The PDK used here is IHP SG13G2 with a modified .lib file: the timing, capacitance and power values were changed, while the .lef, .gds and wire RC files are unchanged. All results below are for the modified .lib, and differ from what the original PDK gives.

**src/rtl/downstream_vc_tracker.sv**
```systemverilog
// Upstream mirror of every downstream input VC: allocation state and credit count per VC.
// Optional sticky protocol checker enabled by defining DOWNSTREAM_VC_TRACKER_CHECK_EN.
module downstream_vc_tracker #(
  parameter int PORT_NUM    = 5,
  parameter int VC_NUM      = 2,
  parameter int VC_TOTAL    = PORT_NUM * VC_NUM,
  parameter int BUFFER_SIZE = 8
) (
  input  logic                clk,
  input  logic                rst,
  input  logic [VC_TOTAL-1:0] vc_allocated_i,
  input  logic [VC_TOTAL-1:0] flit_sent_i,
  input  logic [VC_TOTAL-1:0] tail_sent_i,
  input  logic [VC_TOTAL-1:0] credit_i,
  output logic [VC_TOTAL-1:0] idle_downstream_vc_o,
  output logic [VC_TOTAL-1:0] credit_available_o,
  output logic                error_o
);

  localparam int CW = $clog2(BUFFER_SIZE + 1);
  localparam logic [CW-1:0] FULL = CW'(BUFFER_SIZE);

  localparam logic [1:0] S_IDLE   = 2'd0;
  localparam logic [1:0] S_ACTIVE = 2'd1;
  localparam logic [1:0] S_DRAIN  = 2'd2;

  logic [VC_TOTAL-1:0][1:0]    r_state;
  logic [VC_TOTAL-1:0][CW-1:0] r_count;
  logic [VC_TOTAL-1:0][1:0]    w_state_nxt;
  logic [VC_TOTAL-1:0][CW-1:0] w_count_nxt;
  logic [VC_TOTAL-1:0]         w_flit_ok;
  logic [VC_TOTAL-1:0]         w_dec;
  logic [VC_TOTAL-1:0]         w_inc;

  always_comb begin
    w_state_nxt = r_state;
    w_count_nxt = r_count;
    w_flit_ok   = '0;
    w_dec       = '0;
    w_inc       = '0;
    for (int v = 0; v < VC_TOTAL; v++) begin
      // Flits only count while the VC is owned; credits are accepted in any state.
      w_flit_ok[v]   = flit_sent_i[v] && (r_state[v] == S_ACTIVE);
      w_dec[v]       = w_flit_ok[v] && (r_count[v] != '0);
      w_inc[v]       = credit_i[v] && (r_count[v] != FULL);
      w_count_nxt[v] = r_count[v] + CW'(w_inc[v]) - CW'(w_dec[v]);
      case (r_state[v])
        S_IDLE:   if (vc_allocated_i[v]) w_state_nxt[v] = S_ACTIVE;
        S_ACTIVE: if (w_flit_ok[v] && tail_sent_i[v]) w_state_nxt[v] = S_DRAIN;
        S_DRAIN:  if (w_count_nxt[v] == FULL) w_state_nxt[v] = S_IDLE;
        default:  w_state_nxt[v] = S_IDLE;
      endcase
    end
  end

  always_ff @(posedge clk or negedge rst) begin
    if (!rst) begin
      r_state <= {VC_TOTAL{S_IDLE}};
      r_count <= {VC_TOTAL{FULL}};
    end else begin
      r_state <= w_state_nxt;
      r_count <= w_count_nxt;
    end
  end

  always_comb begin
    idle_downstream_vc_o = '0;
    credit_available_o   = '0;
    for (int v = 0; v < VC_TOTAL; v++) begin
      idle_downstream_vc_o[v] = (r_state[v] == S_IDLE);
      credit_available_o[v]   = (r_count[v] != '0);
    end
  end

`ifdef DOWNSTREAM_VC_TRACKER_CHECK_EN
  logic w_err_evt;
  logic r_error;

  always_comb begin
    w_err_evt = 1'b0;
    for (int v = 0; v < VC_TOTAL; v++) begin
      if (flit_sent_i[v] && (r_count[v] == '0))          w_err_evt = 1'b1;
      if (credit_i[v] && (r_count[v] == FULL))           w_err_evt = 1'b1;
      if (vc_allocated_i[v] && (r_state[v] != S_IDLE))   w_err_evt = 1'b1;
      if (flit_sent_i[v] && (r_state[v] != S_ACTIVE))    w_err_evt = 1'b1;
    end
  end

  always_ff @(posedge clk or negedge rst) begin
    if (!rst) r_error <= 1'b0;
    else if (w_err_evt) r_error <= 1'b1;
  end

  assign error_o = r_error;
`else
  assign error_o = 1'b0;
`endif

endmodule

```
**config.mk**
```make
export PLATFORM = ihp-sg13g2
export DESIGN_NAME = downstream_vc_tracker
export DESIGN_NICKNAME = d
export VERILOG_FILES = /design/src/rtl/downstream_vc_tracker.sv
export SDC_FILE = /design/constraint.sdc
export NUM_CORES = 1
export LEC_CHECK = 0
export ABC_AREA = 1
export BUFFER_PORTS_ARGS = -buffer_cell sg13g2_buf_2
export CAP_MARGIN = 10
export CORE_AREA = 22 22 144 147
export DETAILED_ROUTE_END_ITERATION = 16
export DIE_AREA = 0 0 166 169
export GPL_ROUTABILITY_DRIVEN = 0
export GPL_TIMING_DRIVEN = 0
export LIB_FILES = /design/modified/sg13g2_stdcell_typ_1p20V_25C.lib
export PLACE_DENSITY_LB_ADDON = 0.1
export SLEW_MARGIN = 20
export SYNTH_ARGS = -nofsm -noshare
export SYNTH_HDL_FRONTEND = slang
export SYNTH_SLANG_ARGS = --single-unit
```
**constraint.sdc**
```tcl
create_clock -name clk -period 1.6 [get_ports clk]
set_input_delay 0.08 -clock clk [delete_from_list [all_inputs] [get_ports clk]]
set_output_delay 0.08 -clock clk [all_outputs]
set_load 0.05 [all_outputs]
```
**ihp-sg13g2_excerpts/config.mk**
```make
# From ihp-sg13g2/config.mk (excerpt)
# A value set with ?= is a default, which the design's own settings replace.
export DONT_USE_CELLS += \
sg13g2_lgcp_1 \
sg13g2_sighold \
sg13g2_slgcp_1 \
sg13g2_dfrbp_2
export IO_PLACER_V ?= Metal2
export IO_PLACER_H ?= Metal3
export MIN_ROUTING_LAYER    ?= Metal2
export MAX_ROUTING_LAYER    ?= Metal5
```
**ihp-sg13g2_excerpts/tech.lef**
```lef
# From ihp-sg13g2/lef/sg13g2_tech.lef (excerpt)
LAYER Metal2
  TYPE ROUTING ;
  DIRECTION VERTICAL ;
  PITCH 0.48 ;
  WIDTH 0.20 ;
END Metal2
LAYER Metal3
  TYPE ROUTING ;
  DIRECTION HORIZONTAL ;
  PITCH 0.42 ;
  WIDTH 0.20 ;
END Metal3
LAYER Metal4
  TYPE ROUTING ;
  DIRECTION VERTICAL ;
  PITCH 0.48 ;
  WIDTH 0.20 ;
END Metal4
LAYER Metal5
  TYPE ROUTING ;
  DIRECTION HORIZONTAL ;
  PITCH 0.42 ;
  WIDTH 0.20 ;
END Metal5
# From ihp-sg13g2/lef/sg13g2_stdcell.lef (excerpt)
SITE CoreSite
  CLASS CORE ;
  SIZE 0.48 BY 3.78 ;
END CoreSite
```
**ihp-sg13g2_excerpts/setRC.tcl**
```tcl
# From ihp-sg13g2/setRC.tcl (excerpt)
# kohm/um and pF/um, for estimates until the routed wires are extracted.
set_layer_rc -layer Metal2 -resistance 2.53519E-03 -capacitance 1.69121E-04
set_layer_rc -layer Metal3 -resistance 1.54329E-03 -capacitance 1.82832E-04
set_layer_rc -layer Metal4 -resistance 6.31424E-04 -capacitance 1.66454E-04
set_layer_rc -layer Metal5 -resistance 6.84051E-04 -capacitance 8.57431E-05
set_wire_rc -signal -resistance 2.07259E-03 -capacitance 1.73072E-04
set_wire_rc -clock -resistance 2.48603E-03 -capacitance 1.44812E-04
```
**ihp-sg13g2_excerpts/modified/cells.lib**
```liberty
/* modified .lib (not the original values) */
/* Excerpt of the modified library that the flow read. Cells: for some kinds of gate, the type with
   the most instances after synthesis of run 1. It also covers part of the worst setup path after
   synthesis of run 1. Delay tables are given for some arcs of that path, cut to the rows and
   columns near its slews and loads. Further tables are examples, with their first few index points
   only. Everything else is left out. */
/* /design/modified/sg13g2_stdcell_typ_1p20V_25C.lib (modified) */
library (sg13g2_stdcell_typ_1p20V_25C) {
  delay_model : table_lookup;
  capacitive_load_unit (1,pf);
  leakage_power_unit : "1pW";
  time_unit : "1ns";
  voltage_unit : "1V";
  nom_voltage : 1.2;
  power_lut_template (POWER_7x7ds1) {
    variable_1 : input_transition_time;
    variable_2 : total_output_net_capacitance;
  }
  lu_table_template (TIMING_DELAY_7x7ds1) {
    variable_1 : input_net_transition;
    variable_2 : total_output_net_capacitance;
  }
  power_lut_template (passive_POWER_7x1ds1) {
    variable_1 : input_transition_time;
  }
  cell (sg13g2_buf_1) {
    area : 7.2576;
    cell_leakage_power : 184.229;
    pin (X) {
      direction : "output";
      function : "A";
      timing () {
        related_pin : "A";
        timing_sense : positive_unate;
        timing_type : combinational;
        cell_rise (TIMING_DELAY_7x7ds1) {
          index_1 ("0.0186, 0.0966");
          index_2 ("0.001, 0.0234, 0.039");
          values ( \
            "0.0427428, 0.0991709, 0.136646", \
            "0.0713579, 0.128336, 0.165872" \
          );
        }
      }
    }
    pin (A) {
      direction : "input";
      capacitance : 0.00212759;
      rise_capacitance : 0.00215517;
      fall_capacitance : 0.00210001;
    }
  }
  cell (sg13g2_dfrbpq_1) {
    area : 48.9888;
    cell_leakage_power : 872.982;
    pin (Q) {
      direction : "output";
      function : "IQ";
      timing () {
        related_pin : "CLK";
        timing_sense : non_unate;
        timing_type : rising_edge;
        cell_fall (TIMING_DELAY_7x7ds1) {
          index_1 ("0.0186, 0.0966");
          index_2 ("0.001, 0.0234, 0.039");
          values ( \
            "0.111085, 0.150565, 0.175486", \
            "0.138164, 0.177734, 0.202754" \
          );
        }
      }
    }
    pin (CLK) {
      direction : "input";
      capacitance : 0.00235423;
      rise_capacitance : 0.00252395;
      fall_capacitance : 0.00215622;
      internal_power () {
        rise_power (passive_POWER_7x1ds1) {
          index_1 ("0.0186, 0.0966, 0.174");
          values ( \
            "0.017233, 0.0166304, 0.0166716" \
          );
        }
      }
    }
    pin (D) {
      direction : "input";
      capacitance : 0.00120668;
      rise_capacitance : 0.0011981;
      fall_capacitance : 0.00121526;
    }
    pin (RESET_B) {
      direction : "input";
      capacitance : 0.00432366;
      rise_capacitance : 0.0043321;
      fall_capacitance : 0.00431662;
    }
    ff (IQ,IQN) {
      clear : "RESET_B'";
      clocked_on : "CLK";
      next_state : "D";
    }
  }
  cell (sg13g2_inv_1) {
    area : 5.4432;
    cell_leakage_power : 58.593;
    pin (Y) {
      direction : "output";
      function : "!(A)";
      timing () {
        related_pin : "A";
        timing_sense : negative_unate;
        timing_type : combinational;
        cell_rise (TIMING_DELAY_7x7ds1) {
          index_1 ("0.0186, 0.0966");
          index_2 ("0.001, 0.0234");
          values ( \
            "0.013984, 0.0577299", \
            "0.0270867, 0.0866177" \
          );
        }
      }
    }
    pin (A) {
      direction : "input";
      capacitance : 0.00260938;
      rise_capacitance : 0.00265647;
      fall_capacitance : 0.0025623;
    }
  }
  cell (sg13g2_nand2_1) {
    area : 7.2576;
    cell_leakage_power : 134.868;
    pin (Y) {
      direction : "output";
      function : "!(A*B)";
      timing () {
        related_pin : "A";
        timing_sense : negative_unate;
        timing_type : combinational;
        cell_fall (TIMING_DELAY_7x7ds1) {
          index_1 ("0.0186, 0.0966");
          index_2 ("0.001, 0.0234");
          values ( \
            "0.0247224, 0.101796", \
            "0.0434036, 0.135791" \
          );
        }
      }
      internal_power () {
        related_pin : "B";
        rise_power (POWER_7x7ds1) {
          index_1 ("0.0186, 0.0966, 0.174");
          index_2 ("0.001, 0.0234, 0.039");
          values ( \
            "0.00164961, 0.00177438, 0.00175351", \
            "0.0015206, 0.00165926, 0.00166365", \
            "0.00161898, 0.00160711, 0.00163849" \
          );
        }
      }
    }
    pin (A) {
      direction : "input";
      capacitance : 0.00294365;
      rise_capacitance : 0.00298619;
      fall_capacitance : 0.0029011;
    }
    pin (B) {
      direction : "input";
      capacitance : 0.00303768;
      rise_capacitance : 0.00315795;
      fall_capacitance : 0.0029174;
    }
  }
  cell (sg13g2_nand2_2) {
    area : 10.8864;
    pin (Y) {
      direction : "output";
      function : "!(A*B)";
      timing () {
        related_pin : "B";
        timing_sense : negative_unate;
        timing_type : combinational;
        cell_fall (TIMING_DELAY_7x7ds1) {
          index_1 ("0.0186, 0.0966");
          index_2 ("0.001, 0.0468");
          values ( \
            "0.0275026, 0.109212", \
            "0.0470315, 0.139525" \
          );
        }
      }
    }
    pin (A) {
      direction : "input";
      capacitance : 0.00570345;
      rise_capacitance : 0.0057979;
      fall_capacitance : 0.00560901;
    }
    pin (B) {
      direction : "input";
      capacitance : 0.00582739;
      rise_capacitance : 0.00607136;
      fall_capacitance : 0.00558343;
    }
  }
  cell (sg13g2_nor2_1) {
    area : 7.2576;
    cell_leakage_power : 110.288;
    pin (Y) {
      direction : "output";
      function : "!(A+B)";
    }
    pin (A) {
      direction : "input";
      capacitance : 0.00340556;
      rise_capacitance : 0.00337364;
      fall_capacitance : 0.00343748;
    }
    pin (B) {
      direction : "input";
      capacitance : 0.00326935;
      rise_capacitance : 0.0033519;
      fall_capacitance : 0.00318678;
    }
  }
  cell (sg13g2_nor2_2) {
    area : 10.8864;
    pin (Y) {
      direction : "output";
      function : "!(A+B)";
      timing () {
        related_pin : "A";
        timing_sense : negative_unate;
        timing_type : combinational;
        cell_rise (TIMING_DELAY_7x7ds1) {
          index_1 ("0.0186, 0.0966, 0.174");
          index_2 ("0.001, 0.0234");
          values ( \
            "0.0323036, 0.0870865", \
            "0.051437, 0.112256", \
            "0.0611641, 0.131799" \
          );
        }
      }
    }
    pin (A) {
      direction : "input";
      capacitance : 0.00649972;
      rise_capacitance : 0.00644851;
      fall_capacitance : 0.00655092;
    }
    pin (B) {
      direction : "input";
      capacitance : 0.00627684;
      rise_capacitance : 0.00644125;
      fall_capacitance : 0.00611241;
    }
  }
  cell (sg13g2_o21ai_1) {
    area : 9.072;
    cell_leakage_power : 177.296;
    pin (Y) {
      direction : "output";
      function : "!((A1+A2)*B1)";
      timing () {
        related_pin : "A1";
        timing_sense : negative_unate;
        timing_type : combinational;
        cell_rise (TIMING_DELAY_7x7ds1) {
          index_1 ("0.0186, 0.0966, 0.174");
          index_2 ("0.001, 0.0234, 0.039");
          values ( \
            "0.0621626, 0.207973, 0.307815", \
            "0.0886739, 0.23811, 0.338215", \
            "0.105912, 0.263901, 0.364373" \
          );
        }
      }
    }
    pin (A1) {
      direction : "input";
      capacitance : 0.00350641;
      rise_capacitance : 0.00360275;
      fall_capacitance : 0.00341008;
    }
    pin (A2) {
      direction : "input";
      capacitance : 0.00347422;
      rise_capacitance : 0.00366864;
      fall_capacitance : 0.00327981;
    }
    pin (B1) {
      direction : "input";
      capacitance : 0.00333802;
      rise_capacitance : 0.0034316;
      fall_capacitance : 0.00324443;
    }
  }
  cell (sg13g2_tielo) {
    area : 7.2576;
    cell_leakage_power : 78.0948;
    pin (L_LO) {
      direction : "output";
      function : "0";
    }
  }
  cell (sg13g2_xnor2_1) {
    area : 14.5152;
    cell_leakage_power : 278.517;
    pin (Y) {
      direction : "output";
      function : "!(A^B)";
      timing () {
        related_pin : "A";
        timing_sense : non_unate;
        timing_type : combinational;
        cell_fall (TIMING_DELAY_7x7ds1) {
          index_1 ("0.0186, 0.0966, 0.174");
          index_2 ("0.001, 0.0234");
          values ( \
            "0.0440846, 0.130772", \
            "0.0702124, 0.164285", \
            "0.087307, 0.19329" \
          );
        }
      }
      internal_power () {
        related_pin : "B";
        rise_power (POWER_7x7ds1) {
          index_1 ("0.0186, 0.0966, 0.174");
          index_2 ("0.001, 0.0234");
          values ( \
            "0.0093865, 0.00934749", \
            "0.00898861, 0.00917464", \
            "0.0089952, 0.00919109" \
          );
        }
      }
    }
    pin (A) {
      direction : "input";
      capacitance : 0.00477852;
      rise_capacitance : 0.00480673;
      fall_capacitance : 0.00475031;
    }
    pin (B) {
      direction : "input";
      capacitance : 0.00432506;
      rise_capacitance : 0.00434317;
      fall_capacitance : 0.00430696;
    }
  }
}
```
The following results are with the modified .lib, not the original.
[Word-level counts from Yosys, hierarchy flattened]
Index checks and enable logic that the tools add are counted.
Word-level totals
  bits in registers: 60
  input port bits: 42
  logic and storage cells: 220
Operators by class
  add/sub/neg operators: 20
  equality and inequality tests: 70
  multiplexer cells: 40
  reductions and logical operators: 70
Operator list (count)
  $mux 2: 30
  $pmux 2 s3: 10
  $add 4x1->4: 10
  $eq 4x4->1 const B: 10
  $logic_and 1x1->1: 40
  $ne 2x2->1 const B: 20
  $ne 4x4->1 const B: 10
  $reduce_bool 4->1: 10
  $sub 4x1->4: 10
  $reduce_and 3->1: 10
  $eq 2x1->1 const B: 10
  $eq 2x2->1 const B: 10
  $logic_not 2->1: 10
  $ne 2x1->1 const B: 10

[Logic depth before layout (Yosys ltp)]
Gate-level depths: netlist of run 1.
  depth in word-level cells: 7
  depth in mapped cells: 16
  mapped depth without buffers: 16

[Worst setup path before layout of run 1]
No wires, ideal clock.
  kind: register -> register
  start point: register r_count[22] (netlist bit)
  end point: register r_state[11] (netlist bit)
  setup time: 0.083 ns
  data arrival time: 1.041 ns
  data required time: 1.517 ns
  path slack: 0.475 ns
  stages on the path, launching flop included: 13
  cells stage by stage: dfrbpq_1 -> nor2_2 -> nand3_1 -> nand2_2 -> xnor2_1 -> nor2b_2 -> nand3_1 -> nand2_1 -> nand2_1 -> nand2_2 -> nand2_2 -> nand2_2 -> nand2_2
RTL lines
  from (decl): RTL line 28  | logic [VC_TOTAL-1:0][CW-1:0] r_count;
  from (signal assigned): RTL line 59  | r_count <= {VC_TOTAL{FULL}};
  from (signal assigned): RTL line 62  | r_count <= w_count_nxt;
  $reduce_bool 4->1
  named net credit_available_o[5]: RTL line 16  | output logic [VC_TOTAL-1:0] credit_available_o,
  $logic_and 1x1->1: RTL line 44  | w_dec[v] = w_flit_ok[v] && (r_count[v] != '0);
  $sub 4x1->4: RTL line 46  | w_count_nxt[v] = r_count[v] + CW'(w_inc[v]) - CW'(w_dec[v]);
  $eq 4x4->1: RTL line 50  | S_DRAIN: if (w_count_nxt[v] == FULL) w_state_nxt[v] = S_IDLE;
  $ne 2x2->1 (no line)
  $reduce_and 3->1 (no line)
  to (signal assigned): RTL line 58  | r_state <= {VC_TOTAL{S_IDLE}};
  to (signal assigned): RTL line 61  | r_state <= w_state_nxt;
  to (decl): RTL line 27  | logic [VC_TOTAL-1:0][1:0] r_state;
The timed path passes the listed nets, and every way through them passes these cells.
A chain may end at the register's enable or synchronous reset.

[Worst setup path after layout of run 1]
  start point: register r_state[16] (netlist bit)
  end point: register r_state[17] (netlist bit)
Between the ends
  longest elaborated chain between the ends: 7
RTL lines
  $eq 2x1->1: RTL line 43, 47
  $logic_and 1x1->1: RTL line 43  | w_flit_ok[v] = flit_sent_i[v] && (r_state[v] == S_ACTIVE);
  $logic_and 1x1->1: RTL line 44
  $sub 4x1->4: RTL line 46
  $eq 4x4->1: RTL line 50
  $ne 2x2->1 (no line)
  $reduce_and 3->1 (no line)
Several ways; a longest one is shown, not always the timed one.

[Use of the excerpt's cells after synthesis of run 1]
Instances and area
  nand2_1: count 121, area of all instances 878.2 um2
  nand2_2: count 108, area of all instances 1175.7 um2
  inv_1: count 84, area of all instances 457.2 um2
  dfrbpq_1: count 60, area of all instances 2939.3 um2
  xnor2_1: count 33, area of all instances 479.0 um2
  nor2_1: count 26, area of all instances 188.7 um2
  nor2_2: count 18, area of all instances 196.0 um2
  buf_1: count 11, area of all instances 79.8 um2
  o21ai_1: count 2, area of all instances 18.1 um2
  tielo: count 1, area of all instances 7.3 um2
  types not in the excerpt (7): count 151, area of all instances 1565.8 um2
  all cells: count 615, area of all instances 7985.2 um2

[Cell delays on the worst setup path before layout of run 1]
No wires, ideal clock.
Launch
  kind: register -> register
  launch clock arrival: 0.0000 ns
Arcs
  dfrbpq_1: timing arc CLK -> Q, edge in and out rise -> fall, input slew 0.0000 ns, load capacitance 0.0184 pF, cell delay 0.1352 ns, arrival at the output 0.1352 ns
  nor2_2: timing arc A -> Y, edge in and out fall -> rise, input slew 0.0463 ns, load capacitance 0.0060 pF, cell delay 0.0517 ns, arrival at the output 0.1869 ns
  nand3_1: timing arc A -> Y, edge in and out rise -> fall, input slew 0.0381 ns, load capacitance 0.0556 pF, cell delay 0.3129 ns, arrival at the output 0.4998 ns
  nand2_2: timing arc A -> Y, edge in and out fall -> rise, input slew 0.3817 ns, load capacitance 0.0150 pF, cell delay 0.0917 ns, arrival at the output 0.5915 ns
  xnor2_1: timing arc A -> Y, edge in and out rise -> fall, input slew 0.0814 ns, load capacitance 0.0105 pF, cell delay 0.1044 ns, arrival at the output 0.6959 ns
  nor2b_2: timing arc A -> Y, edge in and out fall -> rise, input slew 0.0767 ns, load capacitance 0.0148 pF, cell delay 0.0742 ns, arrival at the output 0.7701 ns
  nand3_1: timing arc A -> Y, edge in and out rise -> fall, input slew 0.0713 ns, load capacitance 0.0058 pF, cell delay 0.0755 ns, arrival at the output 0.8456 ns
  nand2_1: timing arc A -> Y, edge in and out fall -> rise, input slew 0.0655 ns, load capacitance 0.0030 pF, cell delay 0.0346 ns, arrival at the output 0.8802 ns
  nand2_1: timing arc A -> Y, edge in and out rise -> fall, input slew 0.0264 ns, load capacitance 0.0056 pF, cell delay 0.0428 ns, arrival at the output 0.9229 ns
  nand2_2: timing arc A -> Y, edge in and out fall -> rise, input slew 0.0405 ns, load capacitance 0.0087 pF, cell delay 0.0311 ns, arrival at the output 0.9541 ns
  nand2_2: timing arc B -> Y, edge in and out rise -> fall, input slew 0.0317 ns, load capacitance 0.0056 pF, cell delay 0.0392 ns, arrival at the output 0.9933 ns
  nand2_2: timing arc A -> Y, edge in and out fall -> rise, input slew 0.0267 ns, load capacitance 0.0058 pF, cell delay 0.0242 ns, arrival at the output 1.0175 ns
  nand2_2: timing arc A -> Y, edge in and out rise -> fall, input slew 0.0221 ns, load capacitance 0.0012 pF, cell delay 0.0239 ns, arrival at the output 1.0414 ns
End of the path
  data arrival time: 1.0414 ns
  data required time: 1.5166 ns
  path slack: 0.4752 ns

The following results are with the modified .lib, not the original.
==> reports/results.ini, run 1 <==
[run_status]
status = complete, but fails checks
violated_checks = max-fanout violations

[placement]
post-place-ws_ps = 602
placed_cells_incl_taps = 686
detailedPlacementHpwl_mm = 10.2
portBuffers = 61

[clocking]
number_of_post_cts_setup_repair_buffers = 0
clockBufferDepth = 2
cts.htree.levels = 4
root_buffer = buf_4
clk-insertion-delay-late_ps = 270
cts_buffers = 17
tritoncts = done
cts.reportedPaths.clkPinSlew_ps = 20
cts.sinks = 60

[synthesis]
yosysUniqueCellTypes = 17
ys_warn_count = 1
synthesis.nets = 657
post_synthesis_mean_instance_area_um2 = 13.0
syn-cell-area_um2 = 7990
ys_seq_area_frac = 0.368
postSynthCellCount = 615
yosys_register_bits = 60

[sta]
final_max_slew_viol_count = 0
report.final.setup_viol = 0
slew-limit-headroom = 0.927
final.min_clock_period_ps = 990
final_critical_path_setup_slack_ps = 610
maximum_operating_frequency_mhz = 1010
final.setup_skew_ps = 2.37
total_negative_setup_slack_ps = 0
grt_setup_unrepaired = false
finalHoldViolations = 0
fanout_violations = 1
tightest_slew_ps = 184
post_route_fraction_of_the_period_consumed_by_the_critical_path = 0.619

[global_route]
grt_start_max_net_pins = 17
gr-usage-all-layers = 0.0668
initial_antenna_violation_count = 0
first_global_vias = 3933
grt_overflow_total = 0
grt_first_pass_wirelength_mm = 22.3

[routing]
drc = 0
dr.pass1.iters = 4
detail-route-antenna-nets = 0
routed_wirelength_mm = 13.0
via_density = 5.01
drtIter0Drc = 105
post_drt_wl_per_cell_um = 17.4
detailroute.via_count = 3729

[power_and_ir_drop]
cellLeakagePower_nw = 555
ir_drop_v = 0.0359
power.density_cell_area_nw_per_um2 = 1240

[hold_path]
min-delay-path-class = in2reg

[setup_path]
worstSetupStartpointType = flop
endpoint_kind = flop
criticalPathCategory = reg2reg
critPathSlowestCell = dfrbpq_1
max_stage_delay_ps = 150
path_cells = inv_2, nor3_2, nand2_2, xnor2_1, nor2b_2, nand3_1, nand2_1, nand2_1, nand2_2, nand2_2, nand2_2, nand2_2
critical-path-top-cell-by-count = nand2_2
worst_ep_arrival_time_ps = 1180
critPathMaxFanout = 4
critPathRequiredTime_ps = 1790

[die]
io_pins = 63
initial_utilization = 0.541
die-area_um2 = 28100
core_um2 = 14700
die-height_um = 169
die_x_um = 166
nWellTaps = 0
placementRows = 32

[final_layout]
final_cell_count_no_fill = 745
syn2layout_area_growth_pct = 21.0
final_nets = 785
antenna_cells_inserted = 0
most-common-layout-cells = nand2_1, nand2_2, inv_1
layout.cells.most_common = nand2_1
proportion_of_layout_cells_with_a_drive_suffix_above_1 = 0.342

[flow_run]
reported_max_cap_violation_count = 0

-- cell families after synthesis --
logic type | count (synthesis) | synth area share
buffers and inverters | 116 | 0.0863
DFF | 60 | 0.368
other | 1 | 0.000909
AOI/OAI and AO/OA | 2 | 0.00227
and+or+nand+nor | 384 | 0.448
xor gates and xnor gates | 52 | 0.0945
-- routing by layer --
layer | routed length (um) | part of all wire | vias to the layer above | global-route usage
Metal2 | 7400 | 0.57 | 1553 | 0.175
Metal5 | 0 | 0 | - | 0
Metal1 | - | - | 2146 | -
Metal4 | 145 | 0.011 | 0 | 0
Metal3 | 5420 | 0.42 | 30 | 0.102
-- cells in the mapped netlist --
cell type / instances / share of area
nand2_1: 121 / 0.11
nand2_2: 108 / 0.15
inv_1: 84 / 0.057
nand3_1: 68 / 0.077
dfrbpq_1: 60 / 0.37
xnor2_1: 33 / 0.060
nor2_1: 26 / 0.024
inv_2: 21 / 0.019
xor2_1: 19 / 0.035
nor2_2: 18 / 0.025
nor2b_2: 16 / 0.025
nand2b_1: 13 / 0.015
buf_1: 11 / 0.010
nor3_2: 10 / 0.020
nor2b_1: 4 / 0.0045
o21ai_1: 2 / 0.0023
tielo: 1 / 0.00091
-- worst paths after layout --
check / from / end / slack (ps) / depth (start not counted)
min: flit_sent_i[0] / r_state[1] / 10 / 5
max reg2reg: r_state[16] / r_state[17] / 610 / 12
max in group asynchronous: rst / r_count[6] / 1100 / 4
max: r_state[16] / r_state[17] / 610 / 12
min in group asynchronous: rst / r_state[17] / 60 / 2
min reg2reg: r_state[6] / r_state[7] / 250 / 3
-- metrics by stage --
stage                      util  area (um^2)  power, mW  hold slack [ps]
final                     0.655         9660       12.0             11.9
after global routing      0.655         9660       12.7            0.269
after CTS                 0.654         9640       12.0             2.89
after detailed placement  0.584         8610       10.4              217
after global placement    0.579         8540       10.2              214
after floorplan               -         7990       9.46              150
-- where the power goes --
group | total, mW | internal, mW | switching [mW]
registers | 5.46 | 4.97 | 0.489
clock network | 1.33 | 0.922 | 0.405
logic | 5.17 | 2.38 | 2.79
total | 12.0 | 8.27 | 3.69
-- critical path, delay by kind of cell, from the launching register on --
kind,cells,cell delay [ps]
buffers and inverters,1,20
AND/OR/NAND/NOR,10,620
flip-flops,1,150
XOR/XNOR,1,140
-- final cells by class --
class,instances,area [um^2]
fill,748,5090
multi-input combinational,438,4350
sequential,60,2940
timing repair buffer,109,1250
inverter,105,610
clock buffer,21,428
buffer,11,79.8
tie,1,7.26
-- timing repair --
| item | CTS | global route |
|---|---|---|
| hold buffers | 37 | 1 |
| endpoints found under the setup margin | 0 | 0 |
| endpoints found under the hold margin | 20 | 1 |
| gates resized for setup | 0 | 0 |
-- sequential cells by signal, summed over array words and instances, names as in the netlist --
register and count:
r_state 20, r_count 40
Power figures use the tool's default switching activity.
==> run 2: changes to the inputs <==
- CORE_AREA: 22 22 144 147 -> 22 22 145 148
- DIE_AREA: 0 0 166 169 -> 0 0 167 170
- clock period: 1.6 -> 0.88 ns (I/O delays scaled with it)
The following results are with the modified .lib, not the original.
==> run 2 against run 1 <==
Effect of this change:
- the run ends with max-fanout violations, negative setup slack unresolved
- clock power is 99% higher
- routed wire length is 14% higher
- combinational power is 110% higher
- sequential share of layout area is 2.0 points lower
- critical endpoint is now r_state[15]
==> reports/results.ini, run 2 (same netlist as run 1, synthesis figures left out) <==
[hold_path]
min_from = flit_sent_i[4]
min-delay-path-class = in2reg
hold_path_cell_cnt = 6  ; +1
holdPathEnd = r_state[9]

[die]
initial_utilization = 0.521  ; -0.0205
core_um2 = 15300  ; +3.9%
die-height_um = 170  ; +0.59%
nWellTaps = 0  ; unchanged
die_x_um = 167  ; +0.60%
placementRows = 33  ; +3.1%
io_pins = 63  ; unchanged
die-area_um2 = 28400  ; +1.2%

[sta]
final.setup_skew_ps = 6.23  ; +3.85 ps
total_negative_setup_slack_ps = -585  ; -585 ps
grt_setup_unrepaired = true
slew-limit-headroom = 0.922  ; -0.00423
maximum_operating_frequency_mhz = 1010  ; +0.24%
fanout_violations = 1  ; unchanged
final_max_slew_viol_count = 0  ; unchanged
post_route_fraction_of_the_period_consumed_by_the_critical_path = 1.12  ; +0.503
report.final.setup_viol = 14  ; +14
final.min_clock_period_ps = 987  ; -2.36 ps
tightest_slew_ps = 194  ; +10.6 ps
final_critical_path_setup_slack_ps = -107  ; -718 ps
finalHoldViolations = 0  ; unchanged

[final_layout]
largest_register_ff_count = 40  ; unchanged
final_nets = 869  ; +11%
antenna_cells_inserted = 0  ; unchanged
postLayoutCellArea_um2 = 10600  ; +9.6%
layout.cells.most_common = nand2_2
most-common-layout-cells = nand2_2, buf_1, nand2_1
register_name_with_the_most_flops = r_count
proportion_of_layout_cells_with_a_drive_suffix_above_1 = 0.398  ; +0.0553
syn2layout_area_growth_pct = 32.6
reg_top3 = r_count x40, r_state x20

[setup_path]
r2r-start = r_count[29]
endpoint_kind = flop
critical-path-top-cell-by-count = nand2_2
path_cells = nor2_2, nand3_1, nand2_2, xnor2_1, nor2b_2, buf_1, nand2_2, nand2_2, nor2_2, nor2b_2, nand2_2, nand2_2, nand2_2
criticalPathCategory = reg2reg
rrSetupSlack_ps = -110  ; -720 ps
critPathSlowestCell = dfrbpq_2
timing.rr.end = r_state[15]
worstSetupStartpointType = flop
max_stage_delay_ps = 140  ; about the same
worst_ep_arrival_time_ps = 1180  ; about the same
worst_r2r_path_depth = 13  ; +1
critPathRequiredTime_ps = 1070  ; -720 ps
critPathMaxFanout = 3  ; -1

[global_route]
grt_overflow_total = 0  ; unchanged
first_global_vias = 4295  ; +9.2%
grt_first_pass_wirelength_mm = 24.4  ; +9.6%
grt_start_max_net_pins = 17  ; unchanged
initial_antenna_violation_count = 0  ; unchanged
global_route_layer_with_the_greatest_usage = Metal2
grtUsagemetal2 = 0.199  ; +0.0245
globalRoutemetal3Util = 0.101  ; -0.000627
gr-usage-metal4 = 0.00244  ; +0.00244
gr-usage-all-layers = 0.0724  ; +0.00559

[routing]
post_drt_wl_per_cell_um = 17.5  ; +0.82%
detailroute.via_count = 4202  ; +13%
via_density = 5.00  ; about the same
dr.pass1.iters = 4  ; unchanged
route.metal4.wl_um = 274  ; +89%
metal2Wirelength_mm = 8.96  ; +21%
detail-route-antenna-nets = 0  ; unchanged
wl_metal3_mm = 5.50  ; +1.5%
routed_wirelength_mm = 14.7  ; +14%
drtIter0Drc = 189  ; +80%
drc = 0  ; unchanged

[power_and_ir_drop]
switching_share = 0.311  ; +0.00230
cellLeakagePower_nw = 542  ; -2.4%
power.density_cell_area_nw_per_um2 = 2250  ; +81%
comb_power_share = 0.468  ; +0.036
ir_drop_v = 0.0574  ; +60%
design_power_total_mw = 23.8  ; +99%
net-switching-power_mw = 7.39  ; +100%
power_frac_seq = 0.420  ; -0.037
p_clk_frac = 0.111  ; about the same
internal_power_mw = 16.4  ; +98%

[clocking]
clk-insertion-delay-late_ps = 270  ; about the same
cts.htree.levels = 4  ; unchanged
clockBufferDepth = 2  ; unchanged
cts_buffers = 17  ; unchanged
cts.sinks = 60  ; unchanged
tritoncts = done
cts.reportedPaths.clkPinSlew_ps = 30  ; about the same
root_buffer = buf_4

[run_status]
violated_checks = max-fanout violations, negative setup slack
status = complete, but fails checks

[placement]
detailedPlacementHpwl_mm = 10.3  ; +1.1%
post_dp_cell_area_um2 = 8660  ; +0.61%
post-place-ws_ps = -106  ; -708 ps
portBuffers = 61  ; unchanged

[flow_run]
reported_max_cap_violation_count = 0  ; unchanged

## run 2: metal layers
layer,vias up,share of wire
Metal1,2327,-
Metal2,1804,0.61
Metal3,69,0.37
Metal4,2,0.019
Metal5,-,0.00020
## run 2: final cells by class
cell class	instances	area (um^2)
Buffer	11	79.8
Clock buffer	32	508
Fill cell	775	4740
Inverter	105	615
Multi-Input combinational cell	438	4470
Sequential cell	60	3010
Tie cell	1	7.26
Timing Repair Buffer	193	1900
## run 2: timing repair
item	4_1_cts	5_1_grt
setup buffers	74	22
pin swaps	56	52
hold buffers	33	1
endpoints found under the hold margin	20	1
cloned	0	0
setup endpoints to repair	15	26
gates resized for setup	21	44
## run 2: worst max-delay path by stage
stage / from / to / slack, ps / depth (start not counted)
after floorplan: r_count[21] / r_state[11] / -240 / 12
after global placement: r_state[2] / r_state[3] / -80 / 12
after detailed placement: r_state[14] / r_state[15] / -110 / 12
after CTS: r_state[15] / r_state[15] / -70 / 11
after global routing: r_count[29] / r_state[15] / -170 / 13
final: r_count[29] / r_state[15] / -110 / 13
## run 2: power groups by stage
stage / Clock (mW) / Combinational [mW] / Sequential, mW
6_report: 2.65 / 11.1 / 10.0
5_1_grt: 2.80 / 12.2 / 10.1
4_1_cts: 2.68 / 10.4 / 9.96
3_5_place_dp: 0 / 8.99 / 10.1
3_3_place_gp: 0 / 8.70 / 10.1
2_1_floorplan: 0 / 7.50 / 9.89
## run 2: stage by stage
stage               utilization  instances  hold WS [ps]
floorplan                     -        615           114
global placement          0.561        676           177
detailed placement        0.565        685           181
CTS                       0.672        824         -93.1
global route              0.691        840          17.1
finish                    0.691        840          28.9
## run 2: critical path, delay by kind of cell (launching register included)
| family | cells | cell delay, ps |
|---|---|---|
| xor gates and xnor gates | 1 | 120 |
| buffers and inverters | 1 | 70 |
| DFF | 1 | 140 |
| and+or+nand+nor | 11 | 580 |
==> run 3: changes to the inputs <==
- SKIP_LAST_GASP: default -> 1
The following results are with the modified .lib, not the original.
==> run 3 against run 2 <==
Effect of this change:
- the flow still finishes with violations (max-fanout violations, negative setup slack)
- utilization is 0.21 points lower
- count of clock-buffer cells in the layout stayed put
- flip-flop and latch count stayed put
- maximum frequency is 0.79% higher
- setup slack better by 7.7 ps
- global-route usage hardly changed
- critical endpoint unchanged
- largest power group unchanged
==> reports/results.ini, run 3 (same netlist as run 1, synthesis figures left out) <==
[setup_path]
r2r-start = r_count[29]
timing.rr.end = r_state[15]
worst_ep_arrival_time_ps = 1170  ; about the same
worstSetupStartpointType = flop
path_cells = nor2_2, nand3_1, nand2_2, xnor2_1, nor2b_2, buf_1, nand2_2, nand2_2, nor2_2, nor2b_2, nand2_2, nand2_2, nand2_2
worst_setup_path_startpoint = r_count[29]
critPathSlowestCell = dfrbpq_2
cp.buffers_inverters = 1  ; unchanged
critical-path-top-cell-by-count = nand2_2
rrSetupSlack_ps = -100  ; about the same
crit_cells = 13  ; unchanged
cpLargestDelayFamily = simple AND/OR/NAND/NOR gates
critPathRequiredTime_ps = 1070  ; about the same
criticalPathCategory = reg2reg
max_stage_delay_ps = 140  ; about the same
critPathMaxFanout = 3  ; unchanged
critPathCapture = r_state[15]
worst_r2r_path_depth = 13  ; unchanged
endpoint_kind = flop

[die]
die-area_um2 = 28400  ; unchanged
die-height_um = 170  ; unchanged
die_x_um = 167  ; unchanged
placementRows = 33  ; unchanged
core_um2 = 15300  ; unchanged
io_pins = 63  ; unchanged
nWellTaps = 0  ; unchanged
initial_utilization = 0.521  ; unchanged

[placement]
detailedPlacementHpwl_mm = 10.3  ; unchanged
portBuffers = 61  ; unchanged
post-place-ws_ps = -106  ; unchanged

[hold_path]
min-delay-path-class = in2reg
hold_path_cell_cnt = 6  ; unchanged

[sta]
tightest_slew_ps = 196  ; +1.20 ps
post_route_fraction_of_the_period_consumed_by_the_critical_path = 1.11  ; -0.00874
final.min_clock_period_ps = 980  ; -7.69 ps
grt_setup_unrepaired = true
finalHoldViolations = 0  ; unchanged
fin_worst_hold_slack_ps = 28.6  ; -0.332 ps
report.final.setup_viol = 14  ; unchanged
final_max_slew_viol_count = 0  ; unchanged
maximum_operating_frequency_mhz = 1020  ; +0.79%
final.setup_skew_ps = 5.76  ; -0.464 ps
fanout_violations = 1  ; unchanged
final_critical_path_setup_slack_ps = -99.8  ; +7.69 ps
slew-limit-headroom = 0.922  ; about the same

[clocking]
clk-insertion-delay-late_ps = 270  ; about the same
cts.htree.levels = 4  ; unchanged
clockBufferDepth = 2  ; unchanged
cts.reportedPaths.clkPinSlew_ps = 30  ; about the same
root_buffer = buf_4
tritoncts = done
cts_buffers = 17  ; unchanged
cts.sinks = 60  ; unchanged

[power_and_ir_drop]
ir_drop_v = 0.0574  ; about the same
internal_power_mw = 16.3  ; -0.30%
net-switching-power_mw = 7.34  ; -0.66%
switching_share = 0.310  ; -0.000777
power_frac_seq = 0.422  ; +0.002
p_clk_frac = 0.112  ; about the same
comb_power_share = 0.466  ; -0.002
cellLeakagePower_nw = 545  ; +0.55%
power.density_cell_area_nw_per_um2 = 2240  ; -0.10%

[final_layout]
layout.cells.most_common = nand2_2
proportion_of_layout_cells_with_a_drive_suffix_above_1 = 0.389  ; -0.00833
most-common-layout-cells = nand2_2, buf_1, nand2_1
final_nets = 869  ; unchanged
reg_top3 = r_count x40, r_state x20
largest_register_ff_count = 40  ; unchanged
register_name_with_the_most_flops = r_count
syn2layout_area_growth_pct = 32.2
fin_util = 0.689  ; -0.00213
antenna_cells_inserted = 0  ; unchanged

[global_route]
globalRoutemetal3Util = 0.101  ; +0.000121
grt_overflow_total = 0  ; unchanged
global_route_layer_with_the_greatest_usage = Metal2
initial_antenna_violation_count = 0  ; unchanged
first_global_vias = 4301  ; +0.14%
grt_first_pass_wirelength_mm = 24.4  ; about the same
gr-usage-metal4 = 0.00244  ; unchanged
grtUsagemetal2 = 0.199  ; unchanged
gr-usage-all-layers = 0.0724  ; about the same
grt_start_max_net_pins = 17  ; unchanged

[routing]
routed_wirelength_mm = 14.7  ; -0.37%
via_density = 4.94  ; -1.3%
dr.pass1.iters = 4  ; unchanged
post_drt_wl_per_cell_um = 17.5  ; -0.37%
drc = 0  ; unchanged
detailroute.via_count = 4148  ; -1.3%
detail-route-antenna-nets = 0  ; unchanged
drtIter0Drc = 211  ; +12%

[flow_run]
reported_max_cap_violation_count = 0  ; unchanged

[run_status]
status = complete, but fails checks
violated_checks = max-fanout violations, negative setup slack

[run 3: worst min path at each step]
stage,startpoint,endpoint,slack (ps)
after global routing,flit_sent_i[4],r_state[9],20
after floorplan,rst,r_count[0],110
after CTS,tail_sent_i[7],r_state[15],-90
final,flit_sent_i[1],r_state[3],30
after detailed placement,vc_allocated_i[3],r_state[6],180
after global placement,vc_allocated_i[3],r_state[6],180
[run 3: per-layer routing]
metal	share of wire	routed length, um
Metal3	0.37	5480
Metal2	0.60	8880
Metal4	0.022	325
Metal5	0	0
[run 3: cell type report]
| type | instances | area (um^2) |
|---|---|---|
| inverters | 105 | 615 |
| repair buffers | 193 | 1880 |
| multi-input cells | 438 | 4450 |
| fillers | 774 | 4770 |
| plain buffers | 11 | 79.8 |
| clock buffers | 32 | 508 |
| flip-flops and latches | 60 | 3010 |
| tie cells | 1 | 7.26 |
[run 3: worst min-delay path: cells and delay by family]
kind / cells / cell delay, ps
and+or+nand+nor: 3 / 90
buffers and inverters: 3 / 140
[run 3: through the flow]
| step | TNS [ps] | instances | instance area (um^2) | power (mW) |
|---|---|---|---|---|
| 5_1_grt | -2050 | 840 | 10600 | 25.1 |
| 3_5_place_dp | -768 | 685 | 8660 | 19.1 |
| 3_3_place_gp | -449 | 676 | 8600 | 18.8 |
| 4_1_cts | -450 | 824 | 10300 | 23.1 |
| 2_1_floorplan | -4710 | 615 | 8050 | 17.4 |
| 6_report | -585 | 840 | 10600 | 23.7 |
[run 3: power groups by stage]
stage	logic [mW]	registers (mW)	clock network, mW
after CTS	10.4	9.96	2.68
final	11.0	9.99	2.64
after global placement	8.70	10.1	0
after floorplan	7.50	9.89	0
after global routing	12.2	10.1	2.80
after detailed placement	8.99	10.1	0
[run 3: timing repair]
item	in CTS	in global routing
setup endpoints to repair	15	26
resized for setup	19	37
hold buffers	33	1
pin swaps	56	51
setup buffers	74	22
endpoints found under the hold margin	20	1
